==> src/rtl/id_ex_stage.sv <==
// ID stage front end and ID/EX pipeline register for the RV32I 5-stage pipeline.
// Decodes the IF/ID instruction, reads operands with a WB->ID bypass, detects
// load-use hazards and registers the result into EX under flush/hold/stall.
module id_ex_stage #(
  parameter int          XLEN      = 32,
  parameter logic [31:0] NOP_INSTR = 32'h00000013
) (
  input  logic            clk,
  input  logic            reset,
  input  logic            id_valid,
  input  logic [XLEN-1:0] id_pc,
  input  logic [31:0]     id_instr,
  output logic [4:0]      rf_rs1,
  output logic [4:0]      rf_rs2,
  input  logic [XLEN-1:0] rf_rd1,
  input  logic [XLEN-1:0] rf_rd2,
  input  logic            wb_regwrite,
  input  logic [4:0]      wb_rd,
  input  logic [XLEN-1:0] wb_data,
  input  logic            ex_flush,
  input  logic            ex_hold,
  output logic            id_stall,
  output logic            ex_valid,
  output logic [XLEN-1:0] ex_pc,
  output logic [31:0]     ex_instr,
  output logic [XLEN-1:0] ex_rs1_val,
  output logic [XLEN-1:0] ex_rs2_val,
  output logic [XLEN-1:0] ex_imm,
  output logic [4:0]      ex_rd,
  output logic [4:0]      ex_rs1,
  output logic [4:0]      ex_rs2,
  output logic            ex_regwrite,
  output logic            ex_memread,
  output logic            ex_memwrite,
  output logic            ex_illegal
);

  localparam logic [6:0] OPC_LUI    = 7'b0110111;
  localparam logic [6:0] OPC_AUIPC  = 7'b0010111;
  localparam logic [6:0] OPC_JAL    = 7'b1101111;
  localparam logic [6:0] OPC_JALR   = 7'b1100111;
  localparam logic [6:0] OPC_BRANCH = 7'b1100011;
  localparam logic [6:0] OPC_LOAD   = 7'b0000011;
  localparam logic [6:0] OPC_STORE  = 7'b0100011;
  localparam logic [6:0] OPC_OPIMM  = 7'b0010011;
  localparam logic [6:0] OPC_OP     = 7'b0110011;

  typedef struct packed {
    logic            valid;
    logic [XLEN-1:0] pc;
    logic [31:0]     instr;
    logic [XLEN-1:0] rs1_val;
    logic [XLEN-1:0] rs2_val;
    logic [XLEN-1:0] imm;
    logic [4:0]      rd;
    logic [4:0]      rs1;
    logic [4:0]      rs2;
    logic            regwrite;
    logic            memread;
    logic            memwrite;
    logic            illegal;
  } idex_t;

  idex_t idex_q, idex_d;

  logic [6:0]      opcode;
  logic [4:0]      rd_fld;
  logic            i31;
  logic            dec_rw, dec_mr, dec_mw, dec_use1, dec_use2, dec_ill;
  logic [XLEN-1:0] dec_imm;
  logic [XLEN-1:0] op1, op2;

  assign opcode = id_instr[6:0];
  assign rd_fld = id_instr[11:7];
  assign i31    = id_instr[31];
  assign rf_rs1 = id_instr[19:15];
  assign rf_rs2 = id_instr[24:20];

  // Opcode decode: control bits, source usage and immediate format.
  always_comb begin
    dec_rw   = 1'b0;
    dec_mr   = 1'b0;
    dec_mw   = 1'b0;
    dec_use1 = 1'b0;
    dec_use2 = 1'b0;
    dec_ill  = 1'b0;
    dec_imm  = '0;
    case (opcode)
      OPC_LUI, OPC_AUIPC: begin
        dec_rw  = 1'b1;
        dec_imm = {id_instr[31:12], 12'b0};
      end
      OPC_JAL: begin
        dec_rw  = 1'b1;
        dec_imm = {{11{i31}}, i31, id_instr[19:12], id_instr[20], id_instr[30:21], 1'b0};
      end
      OPC_JALR, OPC_OPIMM: begin
        dec_rw   = 1'b1;
        dec_use1 = 1'b1;
        dec_imm  = {{20{i31}}, id_instr[31:20]};
      end
      OPC_BRANCH: begin
        dec_use1 = 1'b1;
        dec_use2 = 1'b1;
        dec_imm  = {{19{i31}}, i31, id_instr[7], id_instr[30:25], id_instr[11:8], 1'b0};
      end
      OPC_LOAD: begin
        dec_rw   = 1'b1;
        dec_mr   = 1'b1;
        dec_use1 = 1'b1;
        dec_imm  = {{20{i31}}, id_instr[31:20]};
      end
      OPC_STORE: begin
        dec_mw   = 1'b1;
        dec_use1 = 1'b1;
        dec_use2 = 1'b1;
        dec_imm  = {{20{i31}}, id_instr[31:25], id_instr[11:7]};
      end
      OPC_OP: begin
        dec_rw   = 1'b1;
        dec_use1 = 1'b1;
        dec_use2 = 1'b1;
      end
      default: dec_ill = 1'b1;
    endcase
    // Writes to x0 are architecturally discarded, so treat them as non-writing.
    if (rd_fld == 5'd0) dec_rw = 1'b0;
  end

  // WB->ID bypass covers the register file's write-then-read in the same cycle.
  always_comb begin
    if (rf_rs1 == 5'd0)                          op1 = '0;
    else if (wb_regwrite && (wb_rd == rf_rs1))   op1 = wb_data;
    else                                         op1 = rf_rd1;
    if (rf_rs2 == 5'd0)                          op2 = '0;
    else if (wb_regwrite && (wb_rd == rf_rs2))   op2 = wb_data;
    else                                         op2 = rf_rd2;
  end

  assign id_stall = idex_q.valid & idex_q.memread & (idex_q.rd != 5'd0) & id_valid &
                    ((dec_use1 & (idex_q.rd == rf_rs1)) | (dec_use2 & (idex_q.rd == rf_rs2))) &
                    ~ex_flush & ~ex_hold;

  // Next ID/EX contents: flush beats hold, hold beats stall, otherwise capture.
  always_comb begin
    idex_d = idex_q;
    if (ex_flush || (!ex_hold && id_stall)) begin
      idex_d       = '0;
      idex_d.instr = NOP_INSTR;
    end else if (!ex_hold) begin
      idex_d.valid    = id_valid;
      idex_d.pc       = id_pc;
      idex_d.instr    = id_valid ? id_instr : NOP_INSTR;
      idex_d.rs1_val  = op1;
      idex_d.rs2_val  = op2;
      idex_d.imm      = dec_imm;
      idex_d.rd       = (id_valid && dec_rw) ? rd_fld : 5'd0;
      idex_d.rs1      = (id_valid && dec_use1) ? rf_rs1 : 5'd0;
      idex_d.rs2      = (id_valid && dec_use2) ? rf_rs2 : 5'd0;
      idex_d.regwrite = id_valid & dec_rw;
      idex_d.memread  = id_valid & dec_mr;
      idex_d.memwrite = id_valid & dec_mw;
      idex_d.illegal  = id_valid & dec_ill;
    end
  end

  // ID/EX register with synchronous reset to a bubble.
  always_ff @(posedge clk) begin
    if (reset) begin
      idex_q       <= '0;
      idex_q.instr <= NOP_INSTR;
    end else begin
      idex_q <= idex_d;
    end
  end

  assign ex_valid    = idex_q.valid;
  assign ex_pc       = idex_q.pc;
  assign ex_instr    = idex_q.instr;
  assign ex_rs1_val  = idex_q.rs1_val;
  assign ex_rs2_val  = idex_q.rs2_val;
  assign ex_imm      = idex_q.imm;
  assign ex_rd       = idex_q.rd;
  assign ex_rs1      = idex_q.rs1;
  assign ex_rs2      = idex_q.rs2;
  assign ex_regwrite = idex_q.regwrite;
  assign ex_memread  = idex_q.memread;
  assign ex_memwrite = idex_q.memwrite;
  assign ex_illegal  = idex_q.illegal;

endmodule

==> config.mk <==
export PLATFORM = ihp-sg13g2
export DESIGN_NAME = id_ex_stage
export DESIGN_NICKNAME = d
export VERILOG_FILES = /design/src/rtl/id_ex_stage.sv
export SDC_FILE = /design/constraint.sdc
export NUM_CORES = 1
export LEC_CHECK = 0
export ABC_AREA = 1
export BUFFER_PORTS_ARGS = -buffer_cell sg13g2_buf_1
export CORE_MARGIN = 35
export CORE_UTILIZATION = 35
export DETAILED_ROUTE_END_ITERATION = 7
export GPL_ROUTABILITY_DRIVEN = 1
export GPL_TIMING_DRIVEN = 0
export SYNTH_ARGS = -nofsm -noshare
export SYNTH_HDL_FRONTEND = slang
export SYNTH_SLANG_ARGS = --single-unit
==> constraint.sdc <==
create_clock -name clk -period 3.22 [get_ports clk]
set_input_delay 0.322 -clock clk [delete_from_list [all_inputs] [get_ports clk]]
set_output_delay 0.322 -clock clk [all_outputs]
set_load 0.02 [all_outputs]
Yosys cells after proc, flatten, opt, wreduce, memory -nomap -nowiden
Index checks and enable logic that the tools add are counted.
{"block": "totals", "regBits": 180, "inputBits": 171, "word_cells": 76}
{"block": "classes", "eq_ne": 13, "n_mux": 16, "n_bitwise": 15, "n_reduce_logical": 19}
{"cell": "$mux W32", "count": 5}
{"cell": "$pmux W32 S5", "count": 1}
{"cell": "$eq A7 B6 Y1 const B", "count": 3}
{"cell": "$eq A7 B7 Y1 const B", "count": 3}
{"cell": "$eq A5 B5 Y1", "count": 4}
{"cell": "$logic_not A5 Y1", "count": 3}
{"cell": "$mux W5", "count": 3}
{"cell": "$eq A7 B5 Y1 const B", "count": 2}
{"cell": "$and A1 B1 Y1", "count": 12}
{"cell": "$reduce_or A9 Y1", "count": 1}
{"cell": "$eq A7 B2 Y1 const B", "count": 1}
{"cell": "$mux W1", "count": 7}
{"cell": "$reduce_or A7 Y1", "count": 1}
{"cell": "$logic_and A1 B1 Y1", "count": 6}
{"cell": "$reduce_or A3 Y1", "count": 2}
{"cell": "$reduce_or A6 Y1", "count": 1}
{"cell": "$reduce_bool A5 Y1", "count": 1}
{"cell": "$reduce_or A2 Y1", "count": 2}
{"cell": "$not A1 Y1", "count": 2}
{"cell": "$logic_not A1 Y1", "count": 1}
{"cell": "$logic_or A1 B1 Y1", "count": 1}
{"cell": "$or A1 B1 Y1", "count": 1}

Longest topological paths before layout
Gate-level depths: netlist of the first run.
{"block": "depth", "word_depth": 11, "depth_mapped": 13}

Worst setup path after synthesis of the first run
No wires, ideal clock.
{"block": "synth_timing", "kind": "input port to flip-flop", "from": "in id_instr[19]", "to": "reg idex_q (netlist bit ex_imm[10])", "setup_ps": 119, "arrival_time_ps": 1176, "setup_slack_ps": 1925, "path_stages": 12, "cell_sequence": "buf_1 -> xor2_1 -> nor2_1 -> nor2b_1 -> nand2_2 -> nand2_2 -> nand2_2 -> nand2_2 -> buf_8 -> buf_16 -> buf_16 -> nor2_2"}
{"block": "synth_between", "elab_chain_len": 9}
{"item": "start, declared", "line_no": "12", "rtl": "input logic [31:0] id_instr,"}
{"item": "$eq A5 B5 Y1", "line_no": "141", "rtl": "((dec_use1 & (idex_q.rd == rf_rs1)) | (dec_use2 & (idex_q.rd == rf_rs2))) &"}
{"item": "$and A1 B1 Y1", "line_no": "141"}
{"item": "$or A1 B1 Y1", "line_no": "141"}
{"item": "$and A1 B1 Y1", "line_no": "140", "rtl": "assign id_stall = idex_q.valid & idex_q.memread & (idex_q.rd != 5'd0) & id_valid &"}
{"item": "$and A1 B1 Y1", "line_no": "141"}
{"item": "$and A1 B1 Y1", "line_no": "142", "rtl": "~ex_flush & ~ex_hold;"}
{"item": "$logic_and A1 B1 Y1", "line_no": "147", "rtl": "if (ex_flush || (!ex_hold && id_stall)) begin"}
{"item": "$logic_or A1 B1 Y1", "line_no": "147"}
{"item": "$reduce_or A2 Y1 (no line)"}
{"item": "end signal, assigned", "line_no": "173", "rtl": "idex_q <= idex_d;"}
{"item": "end, declared", "line_no": "64", "rtl": "idex_t idex_q, idex_d;"}
No other way between the ends.
A chain may end at the register's enable or synchronous reset.

Final worst setup path of the first run
{"block": "layout_timing", "from": "in ex_hold", "to": "reg idex_q (netlist bit ex_imm[3])"}
{"block": "layout_between", "elab_chain_len": 5, "elab_cells_between_ends": 6}
{"item": "start, declared", "line_no": "21", "rtl": "input logic ex_hold,"}
{"item": "$not A1 Y1", "line_no": "142"}
{"item": "$and A1 B1 Y1", "line_no": "142"}
{"item": "$logic_and A1 B1 Y1", "line_no": "147"}
{"item": "$logic_or A1 B1 Y1", "line_no": "147"}
{"item": "$reduce_or A2 Y1 (no line)"}
Parallel ways exist; a longest one is shown, timed or not.

==> impl_metrics.yaml, run 1 <==
critical_path:
  path_buf_inv: 10
  worstPathRequired_ns: 3.46
  arrival_ns: 2.87
  path_cells: "buf_4, buf_1, inv_8, buf_1, nand2_2, inv_2, nand4_1, a21oi_1, nand2_2, nand2_2, buf_8, buf_16, buf_1, buf_16, buf_1, a21oi_2"
  cp_top_family: "buffers and inverters"
  cp-end-kind: "flip-flop"
  critPathKind: "in -> reg"
  startpoint_type: "input pin"
  cp_slowest_cell: "buf_1"
  path_common_cell: "buf_1"
  timing.critical_path.fanout_max: 8
  max_stage_delay_ns: 0.52
clocking:
  clk_pin_slew_ns: 0.03
  postCtsSetupRepairBufs: 0
  insertion_delay_ns: 0.38
  clockBufferDepth: 3
  cts_resized: 0
  clockRootBuffer: "buf_8"
  hold_buffers: 0
  tritoncts: "built"
  cts_sinks: 180
  numCtsBuffers: 49
  cts-htree-levels: 5
sta:
  fmax_mhz: 379.2
  finalHoldViolCount: 0
  tns_ns: 0
  finalSetupViolCount: 0
  drv_fanout: 1
  post-route-period-util_pct: 81.91
  rsz0062_at_grt: "false"
  finalWorstSetupSlack_ns: 0.5826
  worst_pin_slew_ns: 0.6909
  slew_headroom_pct: 72.44
  slew_viol_final: 0
  clock_skew_ns: 0.009681
  post-route-min-period_ns: 2.637
drt:
  routedWlPerCell_um: 33.16
  drt-pass1-iter-count: 5
  vias_per_cell: 5.317
  drc_errors: 0
  drtIter0Drc: 610
  num_vias: 9623
  ant_nets: 0
  routed_wl_um: 60020
grt:
  antenna_found_initial: 0
  grt_pass1_vias: 10006
  grt_overflow: 0
  grt_pass1_wl_um: 84150
  grt_util_all_layers_pct: 8.759
  grt_max_degree: 17
placement:
  dpl.hpwl_um: 50730
  dp_slack_ns: 0.06745
  portBuffers: 355
  place_inst: 1749
  placed_area_sq_um: 22220
  gp_congestion: 0.5892
final_layout:
  final_cells: 1810
  antenna_cells: 0
  nets: 1971
  mostFrequentLayoutCells: "492 x buf_1, 241 x nand2_1, 180 x dfrbpq_1, 180 x tiehi, 115 x nand3_1"
  mostFrequentLayoutCell: "buf_1"
  drive_gt1_share_pct: 11.44
  area_delta_synth_final_pct: 33.71
  final_core_util_pct: 48.20
  final_area_sq_um: 23790
yosys:
  synth.area.top_cells: "dfrbpq_1 50%, nand2_1 9.8%, a21oi_2 7.4%"
  syn_inst: 1139
  synth-seq-area-share_pct: 49.57
  synth_top_area_share_pct: 49.57
  synth.distinct_cells: 28
  synth.largest_area_cell: "dfrbpq_1"
  netlist_area_sq_um: 17790
  yosysWarnings: 1
  ys_ff_latch: 180
  ys.flop_type: "dfrbpq_1"
  syn_area_per_cell_sq_um: 15.62
power_and_ir_drop:
  vdd_drop_max_uv: 6079
  power_switching_uw: 1117
  pwr-share-comb_pct: 8.3
  p_seq_share_pct: 52.8
  swShare_pct: 19.06
  pwr-share-clk_pct: 38.8
  leakagePower_uw: 1.701
  power_density_nw_per_um2: 246.5
  p_int_uw: 4744
floorplan:
  ios: 362
  die_area_sq_um: 87290
  tap_cells: 0
  die_w_um: 295.5
  die_h_um: 295.5
  start_util_pct: 36.05
  core-area_sq_um: 49360
  num_rows: 58
run_status:
  violations: "fanout limit"
  status: "finished with violations"
hold_path:
  hold_path_class: "in -> reg"
job:
  drv_cap: 0
## flip-flops by register name, summed over array words and instances, names as in the netlist
register / cells
ex_illegal: 1
ex_imm: 32
ex_memwrite: 1
ex_pc: 32
ex_valid: 1
ex_regwrite: 1
ex_memread: 1
ex_rd: 5
ex_rs2: 5
ex_rs1: 5
ex_rs1_val: 32
ex_rs2_val: 32
ex_instr: 32
## metrics by stage
step	total power (uW)	hold WS [ns]
detailed placement	3615	0.2928
floorplan	3408	0.3378
CTS	5896	0.08387
finish	5863	0.1181
global placement	3581	0.2879
global route	6045	0.07458
## per-layer routing
metal / vias to the layer above / routed length (um) / track usage, %
Metal1: 4996 / - / -
Metal2: 4471 / 31630 / 21.53
Metal3: 156 / 26870 / 14.06
Metal4: 0 / 1512 / 0.1813
Metal5: - / 0 / 0
## synth_stat cells (all sizes together) (3+ instances only)
library cell and number:
o21ai 9, a22oi 37, dfrbpq 180, nor3 9
nand3 115, xor2 9, a21oi 183, nand2 252
inv 89, buf 97, nand2b 54, xnor2 6
nor2 69, nor2b 25, nand4 3
## kinds of logic (layout without fill, tap and decap cells)
kind of cell,count (synthesis),count (layout),share of synthesized area (%)
flip-flops,180,180,49.57
AO/OA/AOI/OAI,229,229,14.83
XOR/XNOR,15,15,1.224
other,1,180,0.04080
AND/OR/NAND/NOR,528,528,24.21
buffers and inverters,186,678,10.12
## power groups by stage
| stage | logic (uW) | clock network, uW | registers, uW |
|---|---|---|---|
| 6_report | 487 | 2280 | 3100 |
| 5_1_grt | 540 | 2410 | 3100 |
| 4_1_cts | 491 | 2310 | 3100 |
| 3_5_place_dp | 488 | 0 | 3130 |
| 3_3_place_gp | 456 | 0 | 3120 |
| 2_1_floorplan | 255 | 0 | 3150 |
## tightest hold or removal path, cell delays in order
cell	delay, ns
buf_1	0.05
nand2_1	0.03
a21oi_1	0.05
## layout make-up
type / instances / area [sq um]
tie cells: 180 / 1306
clock buffers: 49 / 1504
inverters: 89 / 511.7
repair buffers: 431 / 3128
fillers: 3041 / 25570
clock inverters: 12 / 65.32
multi-input cells: 772 / 7165
flip-flops and latches: 180 / 8818
plain buffers: 97 / 1288
## worst paths after layout
check,from,to,slack (ns),cells after the start
max,ex_hold,ex_imm[3],0.58,16
min,id_pc[5],ex_pc[5],0.12,3
max reg2reg,ex_rd[2],ex_imm[3],0.97,13
min reg2reg,ex_rs2_val[8],ex_rs2_val[8],0.30,2
No activity file was read; power rests on OpenSTA's default activity.
==> run 2, diff against run 1 <==
clock period = 2.35 ns   (was 3.22 ns; I/O delays follow)
==> impl_metrics.yaml, run 2 (synthesis gave the netlist of run 1 again) <==
critical_path:
  worstPathRequired_ns: 2.59
  r2r_start: "ex_rd[3]"
  path_cells: "buf_4, buf_1, inv_8, buf_2, nand2_2, inv_2, nand4_1, a21oi_1, nand2_2, nand2_2, buf_8, buf_16, buf_4, buf_16, buf_1, a21oi_2"
  cp_slowest_cell: "buf_1"
  path_common_cell: "nand2_2"
  crit_start: "ex_hold"
  cp-end-kind: "flip-flop"
  max_stage_delay_ns: 0.25
  path_buf_inv: 10
  cp_top_family: "buffers and inverters"
  startpoint_type: "input pin"
  timing.critical_path.fanout_max: 8
  critPathKind: "in -> reg"
  arrival_ns: 2.22
clocking:
  clk_pin_slew_ns: 0.03
  cts_sinks: 180
  cts-htree-levels: 5
  clockBufferDepth: 3
  clockRootBuffer: "buf_8"
  numCtsBuffers: 49
  tritoncts: "built"
  insertion_delay_ns: 0.38
  postCtsSetupRepairBufs: 0
grt:
  grt_pass1_wl_um: 84160
  grt_pass1_vias: 10011
  grt_overflow: 0
  antenna_found_initial: 0
  grt_util_all_layers_pct: 8.759
  grt_max_degree: 17
floorplan:
  die_h_um: 295.5
  die_w_um: 295.5
  die_area_sq_um: 87290
  num_rows: 58
  ios: 362
  tap_cells: 0
  start_util_pct: 36.05
  core-area_sq_um: 49360
hold_path:
  hold_path_class: "in -> reg"
  hold_start: "id_pc[13]"
power_and_ir_drop:
  vdd_drop_max_uv: 8337
  leakagePower_uw: 1.694
  pwr-share-clk_pct: 38.8
  p_seq_share_pct: 52.8
  power_density_nw_per_um2: 335.3
  pwr-share-comb_pct: 8.4
  swShare_pct: 19.09
  p_int_uw: 6508
  power.total_uw: 8046
  power_switching_uw: 1536
final_layout:
  final_area_sq_um: 24000
  area_delta_synth_final_pct: 34.88
  nFillCells: 3026
  drive_gt1_share_pct: 11.58
  antenna_cells: 0
  mostFrequentLayoutCells: "488 x buf_1, 241 x nand2_1, 180 x dfrbpq_1, 180 x tiehi, 115 x nand3_1"
  nets: 1983
  mostFrequentLayoutCell: "buf_1"
run_status:
  violations: "fanout limit"
  status: "finished with violations"
sta:
  rsz0062_at_grt: "false"
  slew_headroom_pct: 81.75
  worst_pin_slew_ns: 0.4575
  fmax_mhz: 503.4
  finalHoldViolCount: 0
  post-route-period-util_pct: 84.53
  finalSetupViolCount: 0
  drv_fanout: 1
  slew_viol_final: 0
  post-route-min-period_ns: 1.987
  clock_skew_ns: 0.009840
drt:
  num_vias: 9728
  vias_per_cell: 5.339
  drtIter0Drc: 714
  drc_errors: 0
  routedWlPerCell_um: 33.01
  routed_wl_um: 60150
  ant_nets: 0
  drt-pass1-iter-count: 4
job:
  drv_cap: 0
placement:
  dpl.hpwl_um: 50730
  gp_congestion: 0.5892
  portBuffers: 355
  placed_area_sq_um: 22220
[run 2: cell types whose count changed in the layout (fill, tap and decap cells not counted), sizes merged]
| cell | change |
|---|---|
| dlygate4sd3 | +12 |
[run 2: layout make-up]
type / instances / area [sq um] / area share, %
plain buffers: 97 / 1288 / 5.369
clock buffers: 49 / 1504 / 6.268
clock inverters: 12 / 65.32 / 0.2722
inverters: 89 / 511.7 / 2.132
multi-input cells: 772 / 7165 / 29.86
flip-flops and latches: 180 / 8818 / 36.75
tie cells: 180 / 1306 / 5.444
repair buffers: 443 / 3337 / 13.91
[run 2: worst register-to-register path, stage delays in order, from the launching register on]
cell	delay, ns
dfrbpq_1	0.26
xnor2_1	0.13
nand2_1	0.07
nor2_1	0.06
nand3_1	0.09
nand2_2	0.07
nand2_2	0.10
nand2_2	0.06
buf_8	0.10
buf_16	0.08
buf_4	0.20
buf_16	0.13
buf_1	0.25
a21oi_2	0.07
[run 2: power groups by stage]
stage,clock (uW),sequential [uW],combinational [uW]
2_1_floorplan,0,4320,349
3_3_place_gp,0,4280,625
3_5_place_dp,0,4280,669
4_1_cts,3160,4240,671
5_1_grt,3300,4250,750
6_report,3120,4250,678
[run 2: per-layer routing]
| metal | wire length [um] | vias up | share of wire [%] | track usage [%] |
|---|---|---|---|---|
| Metal1 | - | 5019 | - | - |
| Metal2 | 31690 | 4524 | 53 | 21.53 |
| Metal3 | 26940 | 185 | 45 | 14.06 |
| Metal4 | 1514 | 0 | 2.5 | 0.1813 |
| Metal5 | 0 | - | 0 | 0 |
[run 2: worst paths after layout]
kind / to / slack [ns] / cells past startpoint
setup / recovery: ex_rs1_val[22] / 0.36 / 16
hold / removal: ex_pc[13] / 0.04 / 3
hold reg to reg: ex_rs2_val[8] / 0.30 / 2
setup reg to reg: ex_rs1_val[22] / 0.55 / 13
[run 2: through the flow]
| step | util [%] | TNS, ns | setup slack, ns | std cells | hold WS (ns) |
|---|---|---|---|---|---|
| floorplan | - | 0 | 1.142 | 1318 | 0.3378 |
| global placement | 43.90 | 0 | 0.5233 | 1673 | 0.2879 |
| detailed placement | 45.02 | -53.35 | -0.7155 | 1749 | 0.2928 |
| CTS | 48.28 | 0 | 0.1403 | 1812 | 0.0004138 |
| global route | 48.62 | 0 | 0.1536 | 1822 | 0.0001295 |
| finish | 48.62 | 0 | 0.3635 | 1822 | 0.03562 |
[run 2: repair_timing]
action / CTS / global route
gates resized for setup: 3 / 2
endpoints found under the setup margin: 64 / 28
endpoints found under the hold margin: 2 / 10
hold buffers: 2 / 10
